This run uses the ASAP7 PDK with modified .lib files. The gates' delay, capacitance and power values were changed, so the results differ from those of the original ASAP7. The other PDK files (.lef, .gds, wire RC) are unchanged.

File: src/rtl/vm2002_common_pkg.sv
// vm2002_common_pkg
// Shared types for the vm2002 coin acceptor: coin denominations, their
// values in cents, and the acceptor state encoding.
package vm2002_common_pkg;

    typedef enum logic [1:0] {
        COIN_NICKEL  = 2'b00,
        COIN_DIME    = 2'b01,
        COIN_QUARTER = 2'b10,
        COIN_DOLLAR  = 2'b11
    } coin_t;

    localparam logic [7:0] COIN_VAL_NICKEL  = 8'd5;
    localparam logic [7:0] COIN_VAL_DIME    = 8'd10;
    localparam logic [7:0] COIN_VAL_QUARTER = 8'd25;
    localparam logic [7:0] COIN_VAL_DOLLAR  = 8'd100;

    typedef enum logic [2:0] {
        ST_IDLE    = 3'd0,
        ST_COLLECT = 3'd1,
        ST_CHECK   = 3'd2,
        ST_DONE    = 3'd3,
        ST_EXPIRED = 3'd4
    } acceptor_state_t;

    // Value in cents of a coin denomination.
    function automatic logic [7:0] coin_value(input coin_t c);
        logic [7:0] v;
        v = COIN_VAL_NICKEL;
        case (c)
            COIN_NICKEL:  v = COIN_VAL_NICKEL;
            COIN_DIME:    v = COIN_VAL_DIME;
            COIN_QUARTER: v = COIN_VAL_QUARTER;
            COIN_DOLLAR:  v = COIN_VAL_DOLLAR;
            default:      v = COIN_VAL_NICKEL;
        endcase
        return v;
    endfunction

endpackage

File: src/rtl/vm2002_timeout_timer.sv
// vm2002_timeout_timer
// Inactivity down-counter for the coin acceptor selection window.
// Ports:
//   clk      clock
//   hrst_n   asynchronous active-low reset (count -> 0)
//   clr      synchronous clear (count -> 0), highest priority
//   load     reload count with TIMEOUT_CYCLES
//   dec      one idle cycle elapsed
//   expired  asserted in the idle cycle whose decrement brings the count to 0
module vm2002_timeout_timer #(
    parameter int TIMEOUT_CYCLES = 64
) (
    input  logic clk,
    input  logic hrst_n,
    input  logic clr,
    input  logic load,
    input  logic dec,
    output logic expired
);

    localparam int CW = $clog2(TIMEOUT_CYCLES + 1);

    logic [CW-1:0] count_reg;

    always_ff @(posedge clk or negedge hrst_n) begin
        if (!hrst_n) begin
            count_reg <= '0;
        end else if (clr) begin
            count_reg <= '0;
        end else if (load) begin
            count_reg <= CW'(TIMEOUT_CYCLES);
        end else if (dec && (count_reg != '0)) begin
            count_reg <= count_reg - CW'(1);
        end
    end

    // Flagged combinationally so the FSM leaves COLLECT on the same edge the
    // count hits zero: exactly TIMEOUT_CYCLES idle cycles after a (re)load.
    assign expired = dec && (count_reg <= CW'(1));

endmodule

File: src/rtl/vm2002_coin_acceptor.sv
// vm2002_coin_acceptor
// Coin acceptor FSM for the vm2002 vending machine: collects coins up to a
// credit ceiling, checks credit against the selected price, and returns
// change on purchase or a refund when the selection window times out.
// Ports:
//   clk, hrst_n (async active-low), srst (sync active-high)
//   insert_coins, start_timer         machine control levels
//   coin_valid, coin_type[1:0]        coin strobe and denomination
//   select, price[7:0]                purchase request and item price
//   credit[7:0]                       accumulated credit (cents)
//   coin_reject                       1-cycle pulse, coin refused
//   insufficient_amount               level, last check was short
//   paid                              1-cycle pulse, purchase completed
//   change[7:0]                       change/refund, valid with paid/timeout
//   timeout                           level, selection window expired
module vm2002_coin_acceptor
    import vm2002_common_pkg::*;
#(
    parameter int TIMEOUT_CYCLES = 64,
    parameter int MAX_CREDIT     = 200
) (
    input  logic       clk,
    input  logic       hrst_n,
    input  logic       srst,
    input  logic       insert_coins,
    input  logic       start_timer,
    input  logic       coin_valid,
    input  logic [1:0] coin_type,
    input  logic       select,
    input  logic [7:0] price,
    output logic [7:0] credit,
    output logic       coin_reject,
    output logic       insufficient_amount,
    output logic       paid,
    output logic [7:0] change,
    output logic       timeout
);

    acceptor_state_t state_reg;
    logic [7:0]      credit_reg;
    logic [7:0]      change_reg;
    logic            coin_reject_reg;
    logic            paid_reg;
    logic            insufficient_reg;
    logic            timeout_reg;

    logic [7:0] coin_val;
    logic [8:0] coin_sum;
    logic       coin_fits;
    logic       in_collect;
    logic       timer_load;
    logic       timer_dec;
    logic       timer_expired;

    // 9-bit sum so the ceiling comparison cannot wrap.
    assign coin_val  = coin_value(coin_t'(coin_type));
    assign coin_sum  = {1'b0, credit_reg} + {1'b0, coin_val};
    assign coin_fits = (coin_sum <= 9'(MAX_CREDIT));

    // COLLECT only counts as active while the machine keeps the window open.
    assign in_collect = (state_reg == ST_COLLECT) && start_timer;

    // Any coin (accepted or refused) counts as activity and restarts the window.
    assign timer_load = ((state_reg == ST_IDLE) && insert_coins && start_timer)
                     || (in_collect && coin_valid)
                     || ((state_reg == ST_CHECK) && (credit_reg < price));
    assign timer_dec  = in_collect && !coin_valid && !select;

    vm2002_timeout_timer #(
        .TIMEOUT_CYCLES(TIMEOUT_CYCLES)
    ) u_timer (
        .clk     (clk),
        .hrst_n  (hrst_n),
        .clr     (srst),
        .load    (timer_load),
        .dec     (timer_dec),
        .expired (timer_expired)
    );

    always_ff @(posedge clk or negedge hrst_n) begin
        if (!hrst_n) begin
            state_reg        <= ST_IDLE;
            credit_reg       <= '0;
            change_reg       <= '0;
            coin_reject_reg  <= 1'b0;
            paid_reg         <= 1'b0;
            insufficient_reg <= 1'b0;
            timeout_reg      <= 1'b0;
        end else if (srst) begin
            state_reg        <= ST_IDLE;
            credit_reg       <= '0;
            change_reg       <= '0;
            coin_reject_reg  <= 1'b0;
            paid_reg         <= 1'b0;
            insufficient_reg <= 1'b0;
            timeout_reg      <= 1'b0;
        end else begin
            coin_reject_reg <= 1'b0;
            paid_reg        <= 1'b0;
            case (state_reg)
                ST_IDLE: begin
                    if (insert_coins && start_timer) begin
                        state_reg  <= ST_COLLECT;
                        credit_reg <= '0;
                    end
                end
                ST_COLLECT: begin
                    if (!start_timer) begin
                        // Abort: credit is dropped without a refund.
                        state_reg        <= ST_IDLE;
                        credit_reg       <= '0;
                        change_reg       <= '0;
                        insufficient_reg <= 1'b0;
                    end else begin
                        if (coin_valid) begin
                            if (coin_fits) begin
                                credit_reg <= coin_sum[7:0];
                            end else begin
                                coin_reject_reg <= 1'b1;
                            end
                        end
                        // Expiry only fires on idle cycles, so select always wins.
                        if (select) begin
                            state_reg <= ST_CHECK;
                        end else if (timer_expired) begin
                            state_reg   <= ST_EXPIRED;
                            timeout_reg <= 1'b1;
                            change_reg  <= credit_reg;
                            credit_reg  <= '0;
                        end
                    end
                end
                ST_CHECK: begin
                    if (credit_reg >= price) begin
                        state_reg        <= ST_DONE;
                        paid_reg         <= 1'b1;
                        change_reg       <= credit_reg - price;
                        credit_reg       <= '0;
                        insufficient_reg <= 1'b0;
                    end else begin
                        state_reg        <= ST_COLLECT;
                        insufficient_reg <= 1'b1;
                    end
                end
                ST_DONE, ST_EXPIRED: begin
                    if (!start_timer) begin
                        state_reg        <= ST_IDLE;
                        timeout_reg      <= 1'b0;
                        change_reg       <= '0;
                        insufficient_reg <= 1'b0;
                    end
                end
                default: state_reg <= ST_IDLE;
            endcase
        end
    end

    assign credit              = credit_reg;
    assign change              = change_reg;
    assign coin_reject         = coin_reject_reg;
    assign paid                = paid_reg;
    assign insufficient_amount = insufficient_reg;
    assign timeout             = timeout_reg;

endmodule

File: config.mk
export PLATFORM = asap7
export DESIGN_NAME = vm2002_coin_acceptor
export DESIGN_NICKNAME = d
export VERILOG_FILES = /design/src/rtl/vm2002_common_pkg.sv /design/src/rtl/vm2002_timeout_timer.sv /design/src/rtl/vm2002_coin_acceptor.sv
export SDC_FILE = /design/constraint.sdc
export NUM_CORES = 1
export LEC_CHECK = 0
export BUFFER_PORTS_ARGS = -buffer_cell BUFx2_ASAP7_75t_R
export CELL_PAD_IN_SITES_DETAIL_PLACEMENT = 0
export CELL_PAD_IN_SITES_GLOBAL_PLACEMENT = 1
export CORE_MARGIN = 2.5
export CORE_UTILIZATION = 31
export CORNER = WC
export DETAILED_ROUTE_END_ITERATION = 8
export MAX_ROUTING_LAYER = M5
export PLACE_DENSITY_LB_ADDON = 0.05
export REMOVE_ABC_BUFFERS = 1
export SKIP_LAST_GASP = 1
export SLEW_MARGIN = 20
export SYNTH_ARGS = -nofsm -noshare
export SYNTH_HDL_FRONTEND = slang
export SYNTH_SLANG_ARGS = --single-unit
export WC_NLDM_LIB_FILES = /design/modified/asap7sc7p5t_AO_RVT_SS_nldm_211120.lib /design/modified/asap7sc7p5t_INVBUF_RVT_SS_nldm_220122.lib /design/modified/asap7sc7p5t_OA_RVT_SS_nldm_211120.lib /design/modified/asap7sc7p5t_SIMPLE_RVT_SS_nldm_211120.lib /design/modified/asap7sc7p5t_SEQ_RVT_SS_nldm_220123.lib
File: constraint.sdc
# times in ps, capacitances in fF
create_clock -name clk -period 1110 [get_ports clk]
set_clock_uncertainty 5 [all_clocks]
set_input_delay 55.5 -clock clk [delete_from_list [all_inputs] [get_ports clk]]
set_output_delay 55.5 -clock clk [all_outputs]
set_load 5 [all_outputs]
File: asap7_excerpts/config.mk
# From asap7/config.mk (excerpt)
# The design's config.mk overrides what is set with ?=.
export DONT_USE_CELLS          = *x1p*_ASAP7* *xp*_ASAP7*
export DONT_USE_CELLS          += SDF* ICG*
export PLACE_DENSITY ?= 0.60
export MIN_ROUTING_LAYER       ?= M2
export MIN_CLK_ROUTING_LAYER   ?= M4
export MAX_ROUTING_LAYER       ?= M7
File: asap7_excerpts/tech.lef
# From asap7/lef/asap7_tech_1x_201209.lef (excerpt)
LAYER M2
  TYPE ROUTING ;
  DIRECTION HORIZONTAL ;
  WIDTH 0.018 ;
  PITCH 0.045 0.036 ;
END M2
LAYER M3
  TYPE ROUTING ;
  DIRECTION VERTICAL ;
  PITCH 0.036 ;
  WIDTH 0.018 ;
END M3
LAYER M4
  TYPE ROUTING ;
  DIRECTION HORIZONTAL ;
  PITCH 0.048 ;
  WIDTH 0.024 ;
END M4
LAYER M5
  TYPE ROUTING ;
  DIRECTION VERTICAL ;
  PITCH 0.048 ;
  WIDTH 0.024 ;
END M5
LAYER M6
  TYPE ROUTING ;
  DIRECTION HORIZONTAL ;
  PITCH 0.064 ;
  WIDTH 0.032 ;
END M6
LAYER M7
  TYPE ROUTING ;
  DIRECTION VERTICAL ;
  PITCH 0.064 ;
  WIDTH 0.032 ;
  TYPE ROUTING ;
  DIRECTION VERTICAL ;
END M7
# From asap7/lef/asap7sc7p5t_28_R_1x_220121a.lef (excerpt)
SITE asap7sc7p5t
  CLASS CORE ;
  SIZE 0.054 BY 0.270 ;
END asap7sc7p5t
File: asap7_excerpts/setRC.tcl
# From asap7/setRC.tcl (excerpt)
# Resistance in kohm and capacitance in fF, per um of wire. Final timing uses extracted values instead.
set_layer_rc -layer M2 -resistance 4.62311E-02 -capacitance 1.84542E-01
set_layer_rc -layer M3 -resistance 3.63251E-02 -capacitance 1.53955E-01
set_layer_rc -layer M4 -resistance 2.03083E-02 -capacitance 1.89434E-01
set_layer_rc -layer M5 -resistance 1.93005E-02 -capacitance 1.71593E-01
set_layer_rc -layer M6 -resistance 1.18619E-02 -capacitance 1.76146E-01
set_layer_rc -layer M7 -resistance 1.25311E-02 -capacitance 1.47030E-01
set_wire_rc -signal -resistance 3.23151E-02 -capacitance 1.73323E-01
set_wire_rc -clock -resistance 5.13971E-02 -capacitance 1.44549E-01
File: asap7_excerpts/modified/cells.lib
/* modified .lib: these are not the original PDK's values */
/* Excerpt of the modified library that the flow read. Cells: for some kinds of gate, the type with
   the most total area after synthesis of the first run. Some cells of the worst setup path after
   synthesis of the first run are included. Some of that path's arcs have their delay table, with
   only the index points near the path's slews and loads. Of an arc's conditions, only those that
   set its delay on the path are kept. Further tables are examples, with their first few index
   points only. Units and nominal conditions, the same in each file, are given once. Other cells,
   attributes and tables are omitted. */
/* /design/modified/asap7sc7p5t_AO_RVT_SS_nldm_211120.lib (modified) */
library (asap7sc7p5t_AO_RVT_SS_nldm_211120) {
  delay_model : table_lookup;
  capacitive_load_unit (1,ff);
  leakage_power_unit : "1pW";
  time_unit : "1ps";
  voltage_unit : "1V";
  input_threshold_pct_fall : 50;
  input_threshold_pct_rise : 50;
  nom_voltage : 0.63;
  output_threshold_pct_fall : 50;
  output_threshold_pct_rise : 50;
  slew_lower_threshold_pct_fall : 10;
  slew_lower_threshold_pct_rise : 10;
  slew_upper_threshold_pct_fall : 90;
  slew_upper_threshold_pct_rise : 90;
  lu_table_template (delay_template_7x7_x1) {
    variable_1 : input_net_transition;
    variable_2 : total_output_net_capacitance;
  }
  cell (AO21x2_ASAP7_75t_R) {
    area : 0.10206;
    pin (Y) {
      direction : output;
      function : "(A1 * A2) + (B)";
      timing () {
        related_pin : "A2";
        timing_sense : positive_unate;
        timing_type : combinational;
        cell_fall (delay_template_7x7_x1) {
          index_1 ("10, 20, 40");
          index_2 ("2.88, 5.76");
          values ( \
            "36.0085, 43.3958", \
            "38.3459, 45.732", \
            "43.599, 50.747" \
          );
        }
      }
    }
    pin (A1) {
      direction : input;
      capacitance : 0.561299;
      rise_capacitance : 0.561299;
      fall_capacitance : 0.553746;
    }
    pin (A2) {
      direction : input;
      capacitance : 0.577358;
      rise_capacitance : 0.577358;
      fall_capacitance : 0.577244;
    }
    pin (B) {
      direction : input;
      capacitance : 0.578014;
      rise_capacitance : 0.573922;
      fall_capacitance : 0.578014;
    }
  }
  cell (AOI21x1_ASAP7_75t_R) {
    area : 0.11664;
    leakage_power () {
      value : 3707.98;
    }
    pin (Y) {
      direction : output;
      function : "(!A1 * !B) + (!A2 * !B)";
    }
    pin (A1) {
      direction : input;
      capacitance : 1.1221;
      rise_capacitance : 1.11268;
      fall_capacitance : 1.1221;
    }
    pin (A2) {
      direction : input;
      capacitance : 0.965034;
      rise_capacitance : 0.965034;
      fall_capacitance : 0.962582;
    }
    pin (B) {
      direction : input;
      capacitance : 1.16232;
      rise_capacitance : 1.16232;
      fall_capacitance : 1.16002;
    }
  }
}
/* /design/modified/asap7sc7p5t_INVBUF_RVT_SS_nldm_220122.lib (modified) */
library (asap7sc7p5t_INVBUF_RVT_SS_nldm_211120) {
  lu_table_template (delay_template_7x7_x1) {
    variable_1 : input_net_transition;
    variable_2 : total_output_net_capacitance;
  }
  cell (BUFx6f_ASAP7_75t_R) {
    area : 0.1458;
    leakage_power () {
      value : 9222.07;
    }
    pin (Y) {
      direction : output;
      function : "A";
      timing () {
        related_pin : "A";
        timing_sense : positive_unate;
        timing_type : combinational;
        cell_fall (delay_template_7x7_x1) {
          index_1 ("10, 20, 40, 80");
          index_2 ("2.88, 5.76, 11.52, 23.04");
          values ( \
            "22.7926, 25.7788, 30.8041, 39.8084", \
            "25.9274, 28.9733, 34.0543, 43.05", \
            "32.1199, 35.1866, 40.241, 49.2045", \
            "41.2386, 44.5359, 49.8919, 59.0621" \
          );
        }
      }
    }
    pin (A) {
      direction : input;
      capacitance : 1.55574;
      rise_capacitance : 1.55574;
      fall_capacitance : 1.55405;
    }
  }
  cell (INVx1_ASAP7_75t_R) {
    area : 0.04374;
    leakage_power () {
      value : 1421.39;
    }
    pin (Y) {
      direction : output;
      function : "!A";
      timing () {
        related_pin : "A";
        timing_sense : negative_unate;
        timing_type : combinational;
        cell_rise (delay_template_7x7_x1) {
          index_1 ("5, 10");
          index_2 ("0.72, 1.44, 2.88");
          values ( \
            "10.5322, 15.5007, 25.3114", \
            "12.4078, 17.4106, 27.2326" \
          );
        }
      }
    }
    pin (A) {
      direction : input;
      capacitance : 0.607704;
      rise_capacitance : 0.607704;
      fall_capacitance : 0.607018;
    }
  }
}
/* /design/modified/asap7sc7p5t_OA_RVT_SS_nldm_211120.lib (modified) */
library (asap7sc7p5t_OA_RVT_SS_nldm_211120) {
  lu_table_template (delay_template_7x7_x1) {
    variable_1 : input_net_transition;
    variable_2 : total_output_net_capacitance;
  }
  power_lut_template (power_template_7x7_x1) {
    variable_1 : input_transition_time;
    variable_2 : total_output_net_capacitance;
  }
  cell (OA21x2_ASAP7_75t_R) {
    area : 0.10206;
    leakage_power () {
      value : 5315.8;
    }
    pin (Y) {
      direction : output;
      function : "(A1 * B) + (A2 * B)";
      timing () {
        related_pin : "A2";
        timing_sense : positive_unate;
        timing_type : combinational;
        cell_fall (delay_template_7x7_x1) {
          index_1 ("10, 20, 40");
          index_2 ("1.44, 2.88");
          values ( \
            "50.2654, 57.3596", \
            "53.9312, 61.0322", \
            "62.2419, 69.3072" \
          );
        }
      }
      internal_power () {
        related_pin : "B";
        when : "(!A1 * A2)";
        rise_power (power_template_7x7_x1) {
          index_1 ("5, 10");
          index_2 ("1.44, 2.88");
          values ( \
            "0.137654, 0.143701", \
            "0.135728, 0.141562" \
          );
        }
      }
    }
    pin (A1) {
      direction : input;
      capacitance : 0.748987;
      rise_capacitance : 0.742163;
      fall_capacitance : 0.748987;
    }
    pin (A2) {
      direction : input;
      capacitance : 0.792669;
      rise_capacitance : 0.792669;
      fall_capacitance : 0.791532;
    }
    pin (B) {
      direction : input;
      capacitance : 0.776148;
      rise_capacitance : 0.776148;
      fall_capacitance : 0.767299;
    }
  }
}
/* /design/modified/asap7sc7p5t_SIMPLE_RVT_SS_nldm_211120.lib (modified) */
library (asap7sc7p5t_SIMPLE_RVT_SS_nldm_211120) {
  lu_table_template (delay_template_7x7_x1) {
    variable_1 : input_net_transition;
    variable_2 : total_output_net_capacitance;
  }
  power_lut_template (power_template_7x7_x1) {
    variable_1 : input_transition_time;
    variable_2 : total_output_net_capacitance;
  }
  cell (AND3x1_ASAP7_75t_R) {
    area : 0.08748;
    leakage_power () {
      value : 2849.74;
    }
    pin (Y) {
      direction : output;
      function : "(A * B * C)";
    }
    pin (A) {
      direction : input;
      capacitance : 0.768135;
      rise_capacitance : 0.765864;
      fall_capacitance : 0.768135;
    }
    pin (B) {
      direction : input;
      capacitance : 0.715586;
      rise_capacitance : 0.715586;
      fall_capacitance : 0.702778;
    }
    pin (C) {
      direction : input;
      capacitance : 0.71448;
      rise_capacitance : 0.71448;
      fall_capacitance : 0.699196;
    }
  }
  cell (AND4x2_ASAP7_75t_R) {
    area : 0.11664;
    pin (Y) {
      direction : output;
      function : "(A * B * C * D)";
      timing () {
        related_pin : "B";
        timing_sense : positive_unate;
        timing_type : combinational;
        cell_fall (delay_template_7x7_x1) {
          index_1 ("20, 40");
          index_2 ("1.44, 2.88, 5.76");
          values ( \
            "40.4736, 46.2702, 56.3555", \
            "49.4208, 55.2812, 65.4011" \
          );
        }
      }
    }
    pin (A) {
      direction : input;
      capacitance : 0.772685;
      rise_capacitance : 0.772113;
      fall_capacitance : 0.772685;
    }
    pin (B) {
      direction : input;
      capacitance : 0.714203;
      rise_capacitance : 0.714203;
      fall_capacitance : 0.700853;
    }
    pin (C) {
      direction : input;
      capacitance : 0.709122;
      rise_capacitance : 0.709122;
      fall_capacitance : 0.694502;
    }
    pin (D) {
      direction : input;
      capacitance : 0.733865;
      rise_capacitance : 0.733865;
      fall_capacitance : 0.717583;
    }
  }
  cell (FAx1_ASAP7_75t_R) {
    area : 0.20412;
    leakage_power () {
      value : 4253.62;
    }
    pin (CON) {
      direction : output;
      function : "(!A * !B) + (!A * !CI) + (!B * !CI)";
    }
    pin (SN) {
      direction : output;
      function : "(A * B * !CI) + (A * !B * CI) + (!A * B * CI) + (!A * !B * !CI)";
    }
    pin (A) {
      direction : input;
      capacitance : 2.42124;
      rise_capacitance : 2.42124;
      fall_capacitance : 2.41649;
    }
    pin (B) {
      direction : input;
      capacitance : 2.64927;
      rise_capacitance : 2.6478;
      fall_capacitance : 2.64927;
    }
    pin (CI) {
      direction : input;
      capacitance : 2.01038;
      rise_capacitance : 2.00376;
      fall_capacitance : 2.01038;
    }
  }
  cell (MAJx2_ASAP7_75t_R) {
    area : 0.13122;
    pin (Y) {
      direction : output;
      function : "(A * B) + (A * C) + (B * C)";
      timing () {
        related_pin : "C";
        timing_sense : positive_unate;
        timing_type : combinational;
        when : "(!A * B)";
        cell_fall (delay_template_7x7_x1) {
          index_1 ("80, 160");
          index_2 ("1.44, 2.88");
          values ( \
            "78.2175, 85.5723", \
            "94.3166, 102.029" \
          );
        }
      }
    }
    pin (A) {
      direction : input;
      capacitance : 0.800467;
      rise_capacitance : 0.800055;
      fall_capacitance : 0.800467;
    }
    pin (B) {
      direction : input;
      capacitance : 1.50657;
      rise_capacitance : 1.49448;
      fall_capacitance : 1.50657;
    }
    pin (C) {
      direction : input;
      capacitance : 1.27097;
      rise_capacitance : 1.27097;
      fall_capacitance : 1.26852;
    }
  }
  cell (NAND2x1_ASAP7_75t_R) {
    area : 0.08748;
    leakage_power () {
      value : 1580.85;
    }
    pin (Y) {
      direction : output;
      function : "(!A) + (!B)";
      timing () {
        related_pin : "B";
        timing_sense : negative_unate;
        timing_type : combinational;
        cell_rise (delay_template_7x7_x1) {
          index_1 ("10, 20, 40");
          index_2 ("0.72, 1.44, 2.88");
          values ( \
            "14.2403, 19.2916, 28.9302", \
            "17.899, 22.7661, 32.5042", \
            "23.5676, 29.9755, 40.0069" \
          );
        }
      }
    }
    pin (A) {
      direction : input;
      capacitance : 1.02664;
      rise_capacitance : 1.02664;
      fall_capacitance : 0.990586;
    }
    pin (B) {
      direction : input;
      capacitance : 1.02613;
      rise_capacitance : 1.02603;
      fall_capacitance : 1.02613;
    }
  }
  cell (NOR2x1_ASAP7_75t_R) {
    area : 0.08748;
    leakage_power () {
      value : 1812.39;
    }
    pin (Y) {
      direction : output;
      function : "(!A * !B)";
      timing () {
        related_pin : "A";
        timing_sense : negative_unate;
        timing_type : combinational;
        cell_rise (delay_template_7x7_x1) {
          index_1 ("5, 10");
          index_2 ("0.72, 1.44, 2.88");
          values ( \
            "15.0603, 20.0824, 30.017", \
            "16.8229, 21.8823, 31.8577" \
          );
        }
      }
    }
    pin (A) {
      direction : input;
      capacitance : 1.19406;
      rise_capacitance : 1.15963;
      fall_capacitance : 1.19406;
    }
    pin (B) {
      direction : input;
      capacitance : 1.21368;
      rise_capacitance : 1.21368;
      fall_capacitance : 1.21149;
    }
  }
  cell (OR3x1_ASAP7_75t_R) {
    area : 0.08748;
    leakage_power () {
      value : 1922.78;
    }
    pin (Y) {
      direction : output;
      function : "(A) + (B) + (C)";
    }
    pin (A) {
      direction : input;
      capacitance : 0.560163;
      rise_capacitance : 0.560163;
      fall_capacitance : 0.559408;
    }
    pin (B) {
      direction : input;
      capacitance : 0.521121;
      rise_capacitance : 0.514395;
      fall_capacitance : 0.521121;
    }
    pin (C) {
      direction : input;
      capacitance : 0.521652;
      rise_capacitance : 0.51254;
      fall_capacitance : 0.521652;
    }
  }
  cell (OR5x1_ASAP7_75t_R) {
    area : 0.11664;
    pin (Y) {
      direction : output;
      function : "(A) + (B) + (C) + (D) + (E)";
      timing () {
        related_pin : "A";
        timing_sense : positive_unate;
        timing_type : combinational;
        cell_fall (delay_template_7x7_x1) {
          index_1 ("40, 80, 160");
          index_2 ("0.72, 1.44, 2.88");
          values ( \
            "78.0018, 86.4798, 99.912", \
            "89.6938, 98.1982, 111.631", \
            "106.618, 115.213, 128.972" \
          );
        }
      }
    }
    pin (A) {
      direction : input;
      capacitance : 0.492719;
      rise_capacitance : 0.492719;
      fall_capacitance : 0.490596;
    }
    pin (B) {
      direction : input;
      capacitance : 0.443434;
      rise_capacitance : 0.437073;
      fall_capacitance : 0.443434;
    }
    pin (C) {
      direction : input;
      capacitance : 0.441858;
      rise_capacitance : 0.433578;
      fall_capacitance : 0.441858;
    }
    pin (D) {
      direction : input;
      capacitance : 0.443163;
      rise_capacitance : 0.43341;
      fall_capacitance : 0.443163;
    }
    pin (E) {
      direction : input;
      capacitance : 0.481103;
      rise_capacitance : 0.470341;
      fall_capacitance : 0.481103;
    }
  }
  cell (TIEHIx1_ASAP7_75t_R) {
    area : 0.04374;
    leakage_power () {
      value : 1.76049;
    }
    pin (H) {
      direction : output;
      function : "1";
    }
  }
  cell (XNOR2x2_ASAP7_75t_R) {
    area : 0.16038;
    leakage_power () {
      value : 6723.92;
    }
    pin (Y) {
      direction : output;
      function : "(A * B) + (!A * !B)";
      timing () {
        related_pin : "A";
        timing_sense : positive_unate;
        timing_type : combinational;
        when : "B";
        cell_rise (delay_template_7x7_x1) {
          index_1 ("5, 10");
          index_2 ("1.44, 2.88, 5.76");
          values ( \
            "26.103, 30.9203, 39.2438", \
            "27.1863, 32.0053, 40.3296" \
          );
        }
      }
      internal_power () {
        related_pin : "B";
        when : "!A";
        rise_power (power_template_7x7_x1) {
          index_1 ("5, 10");
          index_2 ("1.44, 2.88");
          values ( \
            "0.280861, 0.284868", \
            "0.278291, 0.282214" \
          );
        }
      }
    }
    pin (A) {
      direction : input;
      capacitance : 1.10969;
      rise_capacitance : 1.10869;
      fall_capacitance : 1.10969;
    }
    pin (B) {
      direction : input;
      capacitance : 1.05631;
      rise_capacitance : 1.05631;
      fall_capacitance : 0.951587;
    }
  }
}
/* /design/modified/asap7sc7p5t_SEQ_RVT_SS_nldm_220123.lib (modified) */
library (asap7sc7p5t_SEQ_RVT_SS_nldm_220123) {
  lu_table_template (delay_template_7x7) {
    variable_1 : input_net_transition;
    variable_2 : total_output_net_capacitance;
  }
  power_lut_template (passive_power_template_7x1) {
    variable_1 : input_transition_time;
  }
  cell (DFFASRHQNx1_ASAP7_75t_R) {
    area : 0.37908;
    leakage_power () {
      value : 4685.14;
    }
    pin (QN) {
      direction : output;
      function : "IQN";
      timing () {
        related_pin : "CLK";
        timing_sense : non_unate;
        timing_type : rising_edge;
        cell_fall (delay_template_7x7) {
          index_1 ("5, 10");
          index_2 ("5.76, 11.52, 23.04");
          values ( \
            "170.488, 215.241, 294.903", \
            "173.012, 217.814, 297.4" \
          );
        }
      }
    }
    pin (CLK) {
      direction : input;
      capacitance : 0.659653;
      rise_capacitance : 0.659653;
      fall_capacitance : 0.658762;
      internal_power () {
        when : "(!D * !RESETN * !SETN * !QN)";
        rise_power (passive_power_template_7x1) {
          index_1 ("5, 10");
          values ( \
            "0.229249, 0.227552" \
          );
        }
      }
    }
    pin (D) {
      direction : input;
      capacitance : 0.802273;
      rise_capacitance : 0.802273;
      fall_capacitance : 0.792973;
    }
    pin (RESETN) {
      direction : input;
      capacitance : 1.07012;
      rise_capacitance : 1.07012;
      fall_capacitance : 1.06562;
    }
    pin (SETN) {
      direction : input;
      capacitance : 1.56014;
      rise_capacitance : 1.56014;
      fall_capacitance : 1.55937;
    }
    ff (IQN,IQNN) {
      clear : "!SETN";
      clocked_on : "CLK";
      next_state : "!D";
      preset : "!RESETN";
    }
  }
}
Results with the modified .lib:
* Use of the excerpt's cells after synthesis of the first run
** Cells by type
- DFFASRHQNx1 :: count 30, area 11.372 um^2
- XNOR2x2 :: count 15, area 2.406 um^2
- OA21x2 :: count 21, area 2.143 um^2
- NAND2x1 :: count 21, area 1.837 um^2
- INVx1 :: count 36, area 1.575 um^2
- AND3x1 :: count 16, area 1.400 um^2
- OR3x1 :: count 15, area 1.312 um^2
- AOI21x1 :: count 9, area 1.050 um^2
- NOR2x1 :: count 10, area 0.875 um^2
- FAx1 :: count 4, area 0.816 um^2
- BUFx6f :: count 4, area 0.583 um^2
- MAJx2 :: count 4, area 0.525 um^2
- AND4x2 :: count 2, area 0.233 um^2
- OR5x1 :: count 2, area 0.233 um^2
- AO21x2 :: count 2, area 0.204 um^2
- TIEHIx1 :: count 1, area 0.044 um^2
- other types (28) :: count 102, area 11.402 um^2
- all cells :: count 294, area 38.010 um^2

* Worst setup path after synthesis of the first run, arc by arc
Ideal clock, no wire load.
** Start of the path
- Path type :: reg-to-reg
- Clock arrival at the launching flip-flop :: 0.0 ps
** Arc by arc
- DFFASRHQNx1 :: timing arc CLK to QN, edge in and out rise to fall, input transition 0.0 ps, load capacitance 8.95 fF, arc delay 192.7 ps
- OR5x1 :: timing arc A to Y, edge in and out fall to fall, input transition 158.6 ps, load capacitance 0.70 fF, arc delay 106.1 ps
- AND4x2 :: timing arc B to Y, edge in and out fall to fall, input transition 34.3 ps, load capacitance 3.00 fF, arc delay 53.1 ps
- OA21x2 :: timing arc A2 to Y, edge in and out fall to fall, input transition 28.1 ps, load capacitance 0.79 fF, arc delay 54.1 ps
- OA21x2 :: timing arc A2 to Y, edge in and out fall to fall, input transition 20.4 ps, load capacitance 0.79 fF, arc delay 50.9 ps
- OA21x2 :: timing arc A2 to Y, edge in and out fall to fall, input transition 19.6 ps, load capacitance 2.01 fF, arc delay 56.6 ps
- FAx1 :: timing arc CI to CON, edge in and out fall to rise, input transition 27.8 ps, load capacitance 2.58 fF, arc delay 76.9 ps
- FAx1 :: timing arc CON to SN, edge in and out rise to fall, input transition 155.1 ps, load capacitance 1.88 fF, arc delay 77.1 ps
- MAJx2 :: timing arc C to Y, edge in and out fall to fall, input transition 115.9 ps, load capacitance 1.27 fF, arc delay 84.6 ps
- AO21x2 :: timing arc A2 to Y, edge in and out fall to fall, input transition 28.1 ps, load capacitance 5.32 fF, arc delay 46.6 ps
- BUFx6f :: timing arc A to Y, edge in and out fall to fall, input transition 31.1 ps, load capacitance 9.93 fF, arc delay 36.1 ps
- OR3x1 :: timing arc C to Y, edge in and out fall to fall, input transition 21.7 ps, load capacitance 1.03 fF, arc delay 58.7 ps
- NAND2x1 :: timing arc B to Y, edge in and out fall to rise, input transition 28.0 ps, load capacitance 0.80 fF, arc delay 20.8 ps
** End of the path
- Data arrival time :: 914.4 ps
- Data required time :: 1053.2 ps
- Slack :: 138.7 ps

Results with the modified .lib:
==> reports/qor.yml, run 1 <==
outcome: "complete, no violations"
critPathArrivalTime_ps: 1032
syn_avg_cell_area_um2: 0.129
async_reset_ff_share_pct: 100
wl_m4_um: 67
final-max-slew-violation-count: 0
synth.distinct_cells: 44
drt-pass1-iter-count: 2
layout.nets: 383
drcViolationCount: 0
multiInputGateArea_um2: 22.9
maxCapViolCount: 0
drt-total-wl_um: 957
fin_setup_tns_ps: 0
grt_pass1_wl_um: 1470
m3_length_um: 493
max_freq_mhz: 1010
setup_viol: 0
ant_nets: 0
clockBufferDepth: 2
wl_m2_um: 359
crit_type: "flop to flop"
ys_ff_latch: 30
pin_count: 37
drive_above_1_share_pct: 38.6
p_sw_uw: 81.3
htree_levels: 2
hp-class: "input pin to asynchronous set/reset pin"
drtIter0Drc: 52
switching_share_pct: 52.0
grt_max_degree: 16
ys_seq_area_share_pct: 29.9
antenna_cells: 0
p_clk_share_pct: 13.1
cts_sinks: 30
crit_path_start_kind: "flop"
synth-simple-area-share_pct: 26.0
syn_area_um2: 38.0
combPwrFrac_pct: 64.7
synth_comb_area_leader: "simple AND/OR/NAND/NOR gates"
place_congestion: 0.581
rows: 40
synthAdderAreaFrac_pct: 3.53
die_h_um: 16.1
hpwlAfterDp_um: 747
cts_made_buffers: 5
ys.warnings.count: 1
crit_required_ps: 1148
p_seq_share_pct: 22.1
worst_pin_slew_ps: 233
core-area_um2: 119
syn_inst: 294
slew-limit-headroom_pct: 27.2
cts_resized: 0
grt_pass1_vias: 2679
tritoncts: "done"
synth-compound-area-share_pct: 23.6
top_layer: "M5"
hold_viol: 0
cts-hold-fix-buffers: 2
routedWlPerCell_um: 2.16
via_per_inst: 6.51
p_per_area_nw_per_um2: 3530
ff_latch_area_um2: 11.4
r2r_cells: 10
fill_cells: 647
cts_root_buffer: "BUFx4"
synthFlopType: "DFFASRHQNx1"
end_kind: "flop"
period_share_pct: 89.5
fin_util_pct: 37.2
p_leak_nw: 811
initial_utilization_pct: 31.9
cts_setup_buffers: 0
dieArea_um2: 258
p_int_uw: 74.3
ir_drop_mv: 1.38
path_clk_slew_ps: 39
min_period_ps: 994
die_w_um: 16.1
worst-path-max-fanout: 15
overflow: 0
clk_latency_ps: 79
port_buffers: 36
synth-xor-area-share_pct: 7.17
rsz0062_at_grt: "false"
synthToLayoutAreaGrowth_pct: 16.4
grtUsageTotal_pct: 5.81
vias: 2883
[power groups by stage]
stage / logic, mW / clock network (mW) / registers, mW
6_report: 0.101 / 0.0206 / 0.0346
5_1_grt: 0.107 / 0.0222 / 0.0351
4_1_cts: 0.103 / 0.0212 / 0.0347
3_5_place_dp: 0.102 / 0 / 0.0353
3_3_place_gp: 0.102 / 0 / 0.0353
2_1_floorplan: 0.0775 / 0 / 0.0398
[kinds of logic after synthesis]
logic type,count (synthesis)
AOI/OAI and AO/OA,78
DFF,30
other,1
buffers and inverters,59
adders and majority gates,8
and+or+nand+nor,101
xor gates and xnor gates,17
[through the flow]
step	instance area (um^2)	worst slack, ps	instances	total power, mW	hold WS [ps]
final	44.3	116	443	0.156	11.2
after global routing	44.3	84.1	443	0.164	13.3
after CTS	44.1	118	441	0.158	0.129
after detailed placement	43.2	120	431	0.137	65.9
after global placement	43.2	136	431	0.138	65.7
after floorplan	37.7	127	308	0.117	11.8
[synthesized netlist by cell type, drive strengths merged, types with 2 or more instances]
library cell / count / area share [%]
OR3: 15 / 3.5
AND3: 16 / 3.7
OAI21: 12 / 3.7
AO32: 2 / 0.61
NOR3: 2 / 0.84
AND2: 7 / 1.6
AO21: 13 / 3.1
INV: 44 / 5.6
NAND2: 21 / 4.8
OA21: 21 / 5.6
AOI21: 9 / 2.8
AND4: 3 / 0.88
OA22: 2 / 0.77
OR2: 10 / 2.4
NAND3: 5 / 2.1
DFFASRHQN: 30 / 30
AO221: 6 / 2.3
BUF: 15 / 4.1
AND5: 3 / 1.4
XOR2: 2 / 0.84
OA211: 7 / 2.1
MAJ: 4 / 1.4
FA: 4 / 2.1
OR4: 7 / 1.9
AO22: 2 / 0.69
NOR2: 10 / 2.3
XNOR2: 15 / 6.3
OR5: 2 / 0.61
[metal layers]
metal / vias to the layer above / global-route usage, %
M7: - / -
M6: 0 / -
M5: 0 / 1.29
M4: 33 / 1.93
M3: 118 / 9.52
M2: 1625 / 8.86
M1: 1107 / -
[final timing paths]
check / start / endpoint / slack, ps
min: hrst_n / credit[3] / 11
min reg2reg: change[6] / change[6] / 105
max: credit[1] / credit[1] / 116
max in group asynchronous: hrst_n / state_reg[2] / 1039
min in group clk: select / state_reg[0] / 23
max reg2reg: credit[1] / credit[1] / 116
[worst max-delay path, cell delays in order (launching register included)]
cell	delay [ps]
DFFASRHQNx1	198
OR5x1	106
AND4x2	55
OA21x2	56
OA21x2	52
OA21x2	57
FAx1	167
MAJx2	91
AO21x2	70
OAI21x1	40
AND3x1	58
[cell usage in the layout (no fill, tap or decap), types with 2 or more instances in the layout]
| cell type | count |
|---|---|
| AND5x1 | 2 |
| DFFASRHQNx1 | 30 |
| OR3x1 | 15 |
| NAND2x1 | 21 |
| BUFx2 | 47 |
| OR2x2 | 9 |
| FAx1 | 4 |
| AOI21x1 | 9 |
| AO221x1 | 6 |
| XNOR2x2 | 15 |
| AO21x1 | 11 |
| NAND3x1 | 5 |
| INVx2 | 5 |
| OA211x2 | 7 |
| OR4x1 | 6 |
| AO21x2 | 2 |
| INVx1 | 36 |
| INVx3 | 3 |
| INVx4 | 2 |
| OR5x1 | 2 |
| AO32x1 | 2 |
| BUFx4 | 5 |
| OAI21x1 | 12 |
| OA21x2 | 21 |
| NOR2x1 | 10 |
| AO22x1 | 2 |
| AND3x1 | 16 |
| AND2x2 | 7 |
| XOR2x2 | 2 |
| OA22x2 | 2 |
| AND4x2 | 2 |
| MAJx2 | 4 |
| NOR3x1 | 2 |
| TIEHIx1 | 30 |
[layout make-up]
cell class / count / area share (%)
multi-input cells: 204 / 51.8
flip-flops and latches: 30 / 25.7
repair buffers: 47 / 7.74
well taps: 80 / 5.27
inverters: 44 / 4.78
tie cells: 30 / 2.97
clock buffers: 5 / 1.15
clock inverters: 3 / 0.560
(Power assumes the default switching activity.)
==> inputs of run 2 (changes only) <==
--- a/config.mk
+++ b/config.mk
@@ -14,7 +14,6 @@
 export DETAILED_ROUTE_END_ITERATION = 8
 export MAX_ROUTING_LAYER = M5
 export PLACE_DENSITY_LB_ADDON = 0.05
-export REMOVE_ABC_BUFFERS = 1
 export SKIP_LAST_GASP = 1
 export SLEW_MARGIN = 20
 export SYNTH_ARGS = -nofsm -noshare
Results with the modified .lib:
==> run 2 against run 1 <==
Die area stayed put. Combinational power is 3% lower. First-iteration DRC count is 37% higher. Critical path depth stayed put. Sequential share of layout area is 0.068 points higher. Sequential power is 6.9% higher. Critical endpoint is now credit[7]. Cell count is 0.68% lower. Worst setup slack worse by 6.8 ps. Via count is 2.4% lower. Register-to-register slack worse by 7 ps. Global-route usage is 0.15 points lower. Largest cell class unchanged. Cell area is 0.26% lower.
==> reports/qor.yml, run 2 (synthesized netlist as in run 1, its figures left out) <==
grt_pass1_vias: 2618  # -2.3%
drive_above_1_share_pct: 38.1  # -0.51 points
crit_path_start_kind: "flop"
core-area_um2: 119  # unchanged
rsz0062_at_grt: "false"
drt-total-wl_um: 929  # -2.9%
rows: 40  # unchanged
crit_type: "flop to flop"
slew-limit-headroom_pct: 24.7  # -2.5 points
hp-class: "input pin to flop"
maxCapViolCount: 0  # unchanged
cts_resized: 0  # unchanged
worst-path-max-fanout: 15  # unchanged
place_area_um2: 43.1  # -0.34%
via_per_inst: 6.39  # -1.8%
drtIter0Drc: 71  # +37%
fin_setup_tns_ps: 0  # unchanged
pre_cts_slack_ps: 114  # -5.76 ps
grt_max_degree: 17  # +1
critPathArrivalTime_ps: 1031  # about the same
setup_viol: 0  # unchanged
mostFrequentLayoutCell: "BUFx2"
tritoncts: "done"
slowest_stage: "DFFASRHQNx1"
initial_utilization_pct: 31.9  # unchanged
place_congestion: 0.559  # -3.7%
finalWorstSetupSlack_ps: 109  # -6.83 ps
antenna_cells: 0  # unchanged
drt-pass1-iter-count: 3  # +1
cts_root_buffer: "BUFx4"
end_kind: "flop"
die_w_um: 16.1  # unchanged
crit_required_ps: 1140  # -8 ps
clk_latency_ps: 77  # about the same
max_freq_mhz: 999  # -0.68%
hold_viol: 0  # unchanged
final-max-slew-violation-count: 0  # unchanged
ant_nets: 0  # unchanged
cpPeakStageDelay_ps: 198  # about the same
ir_drop_mv: 1.08  # -22%
fin_area_um2: 44.1  # -0.26%
grtUsageTotal_pct: 5.66  # -0.15 points
grt_pass1_wl_um: 1450  # -1.8%
overflow: 0  # unchanged
p_per_area_nw_per_um2: 3540  # +0.25%
critPathBufInv: 0  # unchanged
crit_chain: "OR5x1 -> AND4x2 -> OA21x2 -> OA21x2 -> OA21x2 -> FAx1 -> MAJx2 -> AO21x2 -> OA21x2 -> NOR2x1"
crit_top_cell: "OA21x2"
cts_made_buffers: 5  # unchanged
critPathTopFamily: "compound AO/OA/AOI/OAI gates"
layout.nets: 380  # -0.78%
p_leak_nw: 807  # -0.49%
path_clk_slew_ps: 36  # -3 ps
layout_common_cells: "44 x BUFx2, 36 x INVx1, 30 x DFFASRHQNx1, 30 x TIEHIx1"
drcViolationCount: 0  # unchanged
period_share_pct: 90.1  # +0.62 points
die_h_um: 16.1  # unchanged
routedWlPerCell_um: 2.11  # -2.3%
hpwlAfterDp_um: 726  # -2.8%
htree_levels: 2  # unchanged
outcome: "complete, no violations"
port_buffers: 36  # unchanged
min_period_ps: 1001  # +6.83 ps
synthToLayoutAreaGrowth_pct: 16.1
clockBufferDepth: 2  # unchanged
vias: 2813  # -2.4%
dieArea_um2: 258  # unchanged
worst_pin_slew_ps: 241  # +8.10 ps
pin_count: 37  # unchanged
cts_sinks: 30  # unchanged
run 2: power by group:
part / leakage, nW / switching (mW) / total [mW] / internal, mW
Combinational: 715 / 0.0600 / 0.0975 / 0.0368
Sequential: 69.3 / 0.00702 / 0.0370 / 0.0299
Clock: 22.7 / 0.0124 / 0.0219 / 0.00951
run 2: worst paths after layout:
check | startpoint | to | slack (ps) | cells after the start
max | credit[1] | credit[7] | 109 | 10
min | srst | u_timer.count_reg[6] | 3 | 2
max reg2reg | credit[1] | credit[7] | 109 | 10
min reg2reg | change[6] | change[6] | 106 | 1
max in group asynchronous | hrst_n | credit[6] | 1035 | 3
min in group asynchronous | hrst_n | u_timer.count_reg[2] | 8 | 3
run 2: cell type report:
type / count / area [um^2]
inverters: 44 / 2.11
repair buffers: 44 / 3.21
clock buffers: 8 / 0.860
tie cells: 30 / 1.31
flip-flops and latches: 30 / 11.4
fillers: 628 / 74.8
multi-input cells: 204 / 22.9
well taps: 80 / 2.33
run 2: through the flow:
| step | hold WS, ps | total power, mW | instances | util (%) |
|---|---|---|---|---|
| 2_1_floorplan | 11.8 | 0.122 | 323 | - |
| 3_3_place_gp | 61.0 | 0.136 | 429 | 36.2 |
| 3_5_place_dp | 61.2 | 0.136 | 429 | 36.2 |
| 4_1_cts | 1.33 | 0.158 | 440 | 37.1 |
| 5_1_grt | 1.71 | 0.164 | 440 | 37.1 |
| 6_report | 2.80 | 0.156 | 440 | 37.1 |
run 2: layer usage:
metal	vias to the layer above	global-route usage, %	part of all wire [%]	wire length (um)
M7	-	-	0	0
M6	0	-	0	0
M5	0	1.37	3.6	33
M4	30	1.44	5.7	53
M3	89	7.67	44	408
M2	1593	10.8	47	434
M1	1101	-	-	-
run 2: what timing repair did:
action | CTS | global route
hold buffers | 3 | 0
setup buffers | 0 | 0
hold endpoints to repair | 15 | 0
setup endpoints to repair | 0 | 0
==> inputs of run 3 (changes only) <==
--- a/config.mk
+++ b/config.mk
@@ -9,7 +9,7 @@
 export CELL_PAD_IN_SITES_DETAIL_PLACEMENT = 0
 export CELL_PAD_IN_SITES_GLOBAL_PLACEMENT = 1
 export CORE_MARGIN = 2.5
-export CORE_UTILIZATION = 31
+export CORE_UTILIZATION = 38
 export CORNER = WC
 export DETAILED_ROUTE_END_ITERATION = 8
 export MAX_ROUTING_LAYER = M5
Results with the modified .lib:
==> run 3 against run 2 <==
Count of clock-buffer cells in the layout decreased by 2. Sequential share of layout area up 0.15 points. Largest cell class unchanged. Critical path depth unchanged. Utilization rose by 8.3 points. Die area is 13% lower. Sequential cell count unchanged. Cell count shrank 1.4%. Clock power fell by 13%. Wire length fell by 9.4%.
==> reports/qor.yml, run 3 (synthesized netlist as in run 1, its figures left out) <==
crit_chain: "OR5x1 -> AND4x2 -> OA21x2 -> OA21x2 -> OA21x2 -> FAx1 -> MAJx2 -> AO21x2 -> OA21x2 -> NOR2x1"
synthToLayoutAreaGrowth_pct: 15.4
place_congestion: 0.597  # +6.7%
grtUsageTotal_pct: 5.89  # +0.23 points
final-max-slew-violation-count: 0  # unchanged
slowest_stage: "DFFASRHQNx1"
antenna_cells: 0  # unchanged
overflow: 0  # unchanged
r2r_cells: 10  # unchanged
crit_required_ps: 1146  # +5 ps
crit_end: "credit[7]"
die_h_um: 15.0  # -6.7%
core-area_um2: 96.6  # -19%
worst-path-max-fanout: 15  # unchanged
path_clk_slew_ps: 62  # +27 ps
fill_cells: 543  # -14%
period_share_pct: 89.1  # -1.1 points
multiInputGateArea_um2: 22.9  # unchanged
p_per_area_nw_per_um2: 3490  # -1.5%
crit_path_start_kind: "flop"
cts_sinks: 30  # unchanged
dieArea_um2: 225  # -13%
critPathTopFamily: "compound AO/OA/AOI/OAI gates"
via_per_inst: 6.41  # +0.30%
drt-pass1-iter-count: 4  # +1
end_kind: "flop"
layout.nets: 382  # +0.53%
die_w_um: 15.0  # -6.7%
outcome: "complete, no violations"
fin_setup_tns_ps: 0  # unchanged
hp-class: "input pin to flop"
routedWlPerCell_um: 1.94  # -8.1%
r2r_slack_ps: 121  # +12 ps
tritoncts: "done"
setup.worst_path.start: "credit[0]"
drive_above_1_share_pct: 38.4  # +0.34 points
cts_resized: 0  # unchanged
p_leak_nw: 805  # -0.24%
drcViolationCount: 0  # unchanged
drt-total-wl_um: 842  # -9.4%
grt_pass1_vias: 2536  # -3.1%
crit_top_cell: "OA21x2"
crit_type: "flop to flop"
worst_pin_slew_ps: 229  # -12.0 ps
fin_util_pct: 45.4  # +8.3 points
ant_nets: 0  # unchanged
pin_count: 37  # unchanged
cpPeakStageDelay_ps: 197  # about the same
grt_pass1_wl_um: 1330  # -8.2%
vias: 2783  # -1.1%
hold_viol: 0  # unchanged
slew-limit-headroom_pct: 28.4  # +3.7 points
pre_cts_slack_ps: 132  # +18.0 ps
initial_utilization_pct: 39.4  # +7.4 points
clockBufferDepth: 2  # unchanged
grt_max_degree: 19  # +2
hpwlAfterDp_um: 681  # -6.2%
timing.rr.start: "credit[0]"
cts_made_buffers: 5  # unchanged
critPathArrivalTime_ps: 1024  # -7 ps
layout_common_cells: "51 x BUFx2, 36 x INVx1, 30 x DFFASRHQNx1, 30 x TIEHIx1"
setup_viol: 0  # unchanged
ff_latch_area_um2: 11.4  # unchanged
port_buffers: 36  # unchanged
ir_drop_mv: 1.01  # -7.0%
clk_latency_ps: 80  # +3 ps
rr_endpoint: "credit[7]"
max_freq_mhz: 1010  # +1.2%
min_period_ps: 989  # -11.8 ps
htree_levels: 2  # unchanged
drtIter0Drc: 78  # +9.9%
mostFrequentLayoutCell: "BUFx2"
rsz0062_at_grt: "false"
worst-path-stages: 10  # unchanged
maxCapViolCount: 0  # unchanged
rows: 36  # -10%
cts_root_buffer: "BUFx2"
finalWorstSetupSlack_ps: 121  # +11.8 ps
critPathBufInv: 0  # unchanged
## run 3: how the worst min path moves through the flow
stage                     startpoint                   end  depth (start not counted)
final                         select          state_reg[0]                          3
after global routing          select          state_reg[2]                          3
after CTS                     select          state_reg[0]                          3
after detailed placement      hrst_n  u_timer.count_reg[5]                          1
after global placement        hrst_n  u_timer.count_reg[5]                          1
after floorplan               hrst_n             change[0]                          0
## run 3: power by group
| part | internal (mW) | switching, mW |
|---|---|---|
| clock network | 0.00586 | 0.0131 |
| registers | 0.0298 | 0.00678 |
| logic | 0.0368 | 0.0600 |
| total | 0.0725 | 0.0798 |
## run 3: what timing repair did
action                                 4_1_cts  5_1_grt
hold buffers                                 5        0
setup buffers                                0        0
endpoints found under the hold margin       14        0
## run 3: worst register-to-register path: stages, from the launching register on
cell and delay [ps]:
DFFASRHQNx1 197, OR5x1 103, AND4x2 55, OA21x2 57
OA21x2 52, OA21x2 60, FAx1 166, MAJx2 92
AO21x2 68, OA21x2 75, NOR2x1 20
## run 3: through the flow
stage          cell area [um^2]  hold slack, ps  instances  power [mW]
5_1_grt                    43.9            2.21        434       0.160
4_1_cts                    43.9            4.28        434       0.155
3_3_place_gp               42.8            55.6        421       0.135
6_report                   43.9            8.80        434       0.153
2_1_floorplan              39.3            11.8        323       0.122
3_5_place_dp               42.8            55.7        421       0.135
## run 3: area by class of cell
class,count,share of cell area [%]
multi-input cells,204,52.3
flip-flops and latches,30,25.9
repair buffers,46,7.64
inverters,44,4.82
well taps,72,4.79
tie cells,30,2.99
clock buffers,6,1.10
clock inverters,2,0.465
## run 3: routing by layer
layer	vias up	wire, um	GRT usage, %	share of wire (%)
M2	1531	368	10.8	44
M1	1105	-	-	-
M3	119	388	8.48	46
M4	28	56	1.52	6.7
M6	0	0	-	0
M7	-	0	-	0
M5	0	28	1.27	3.3
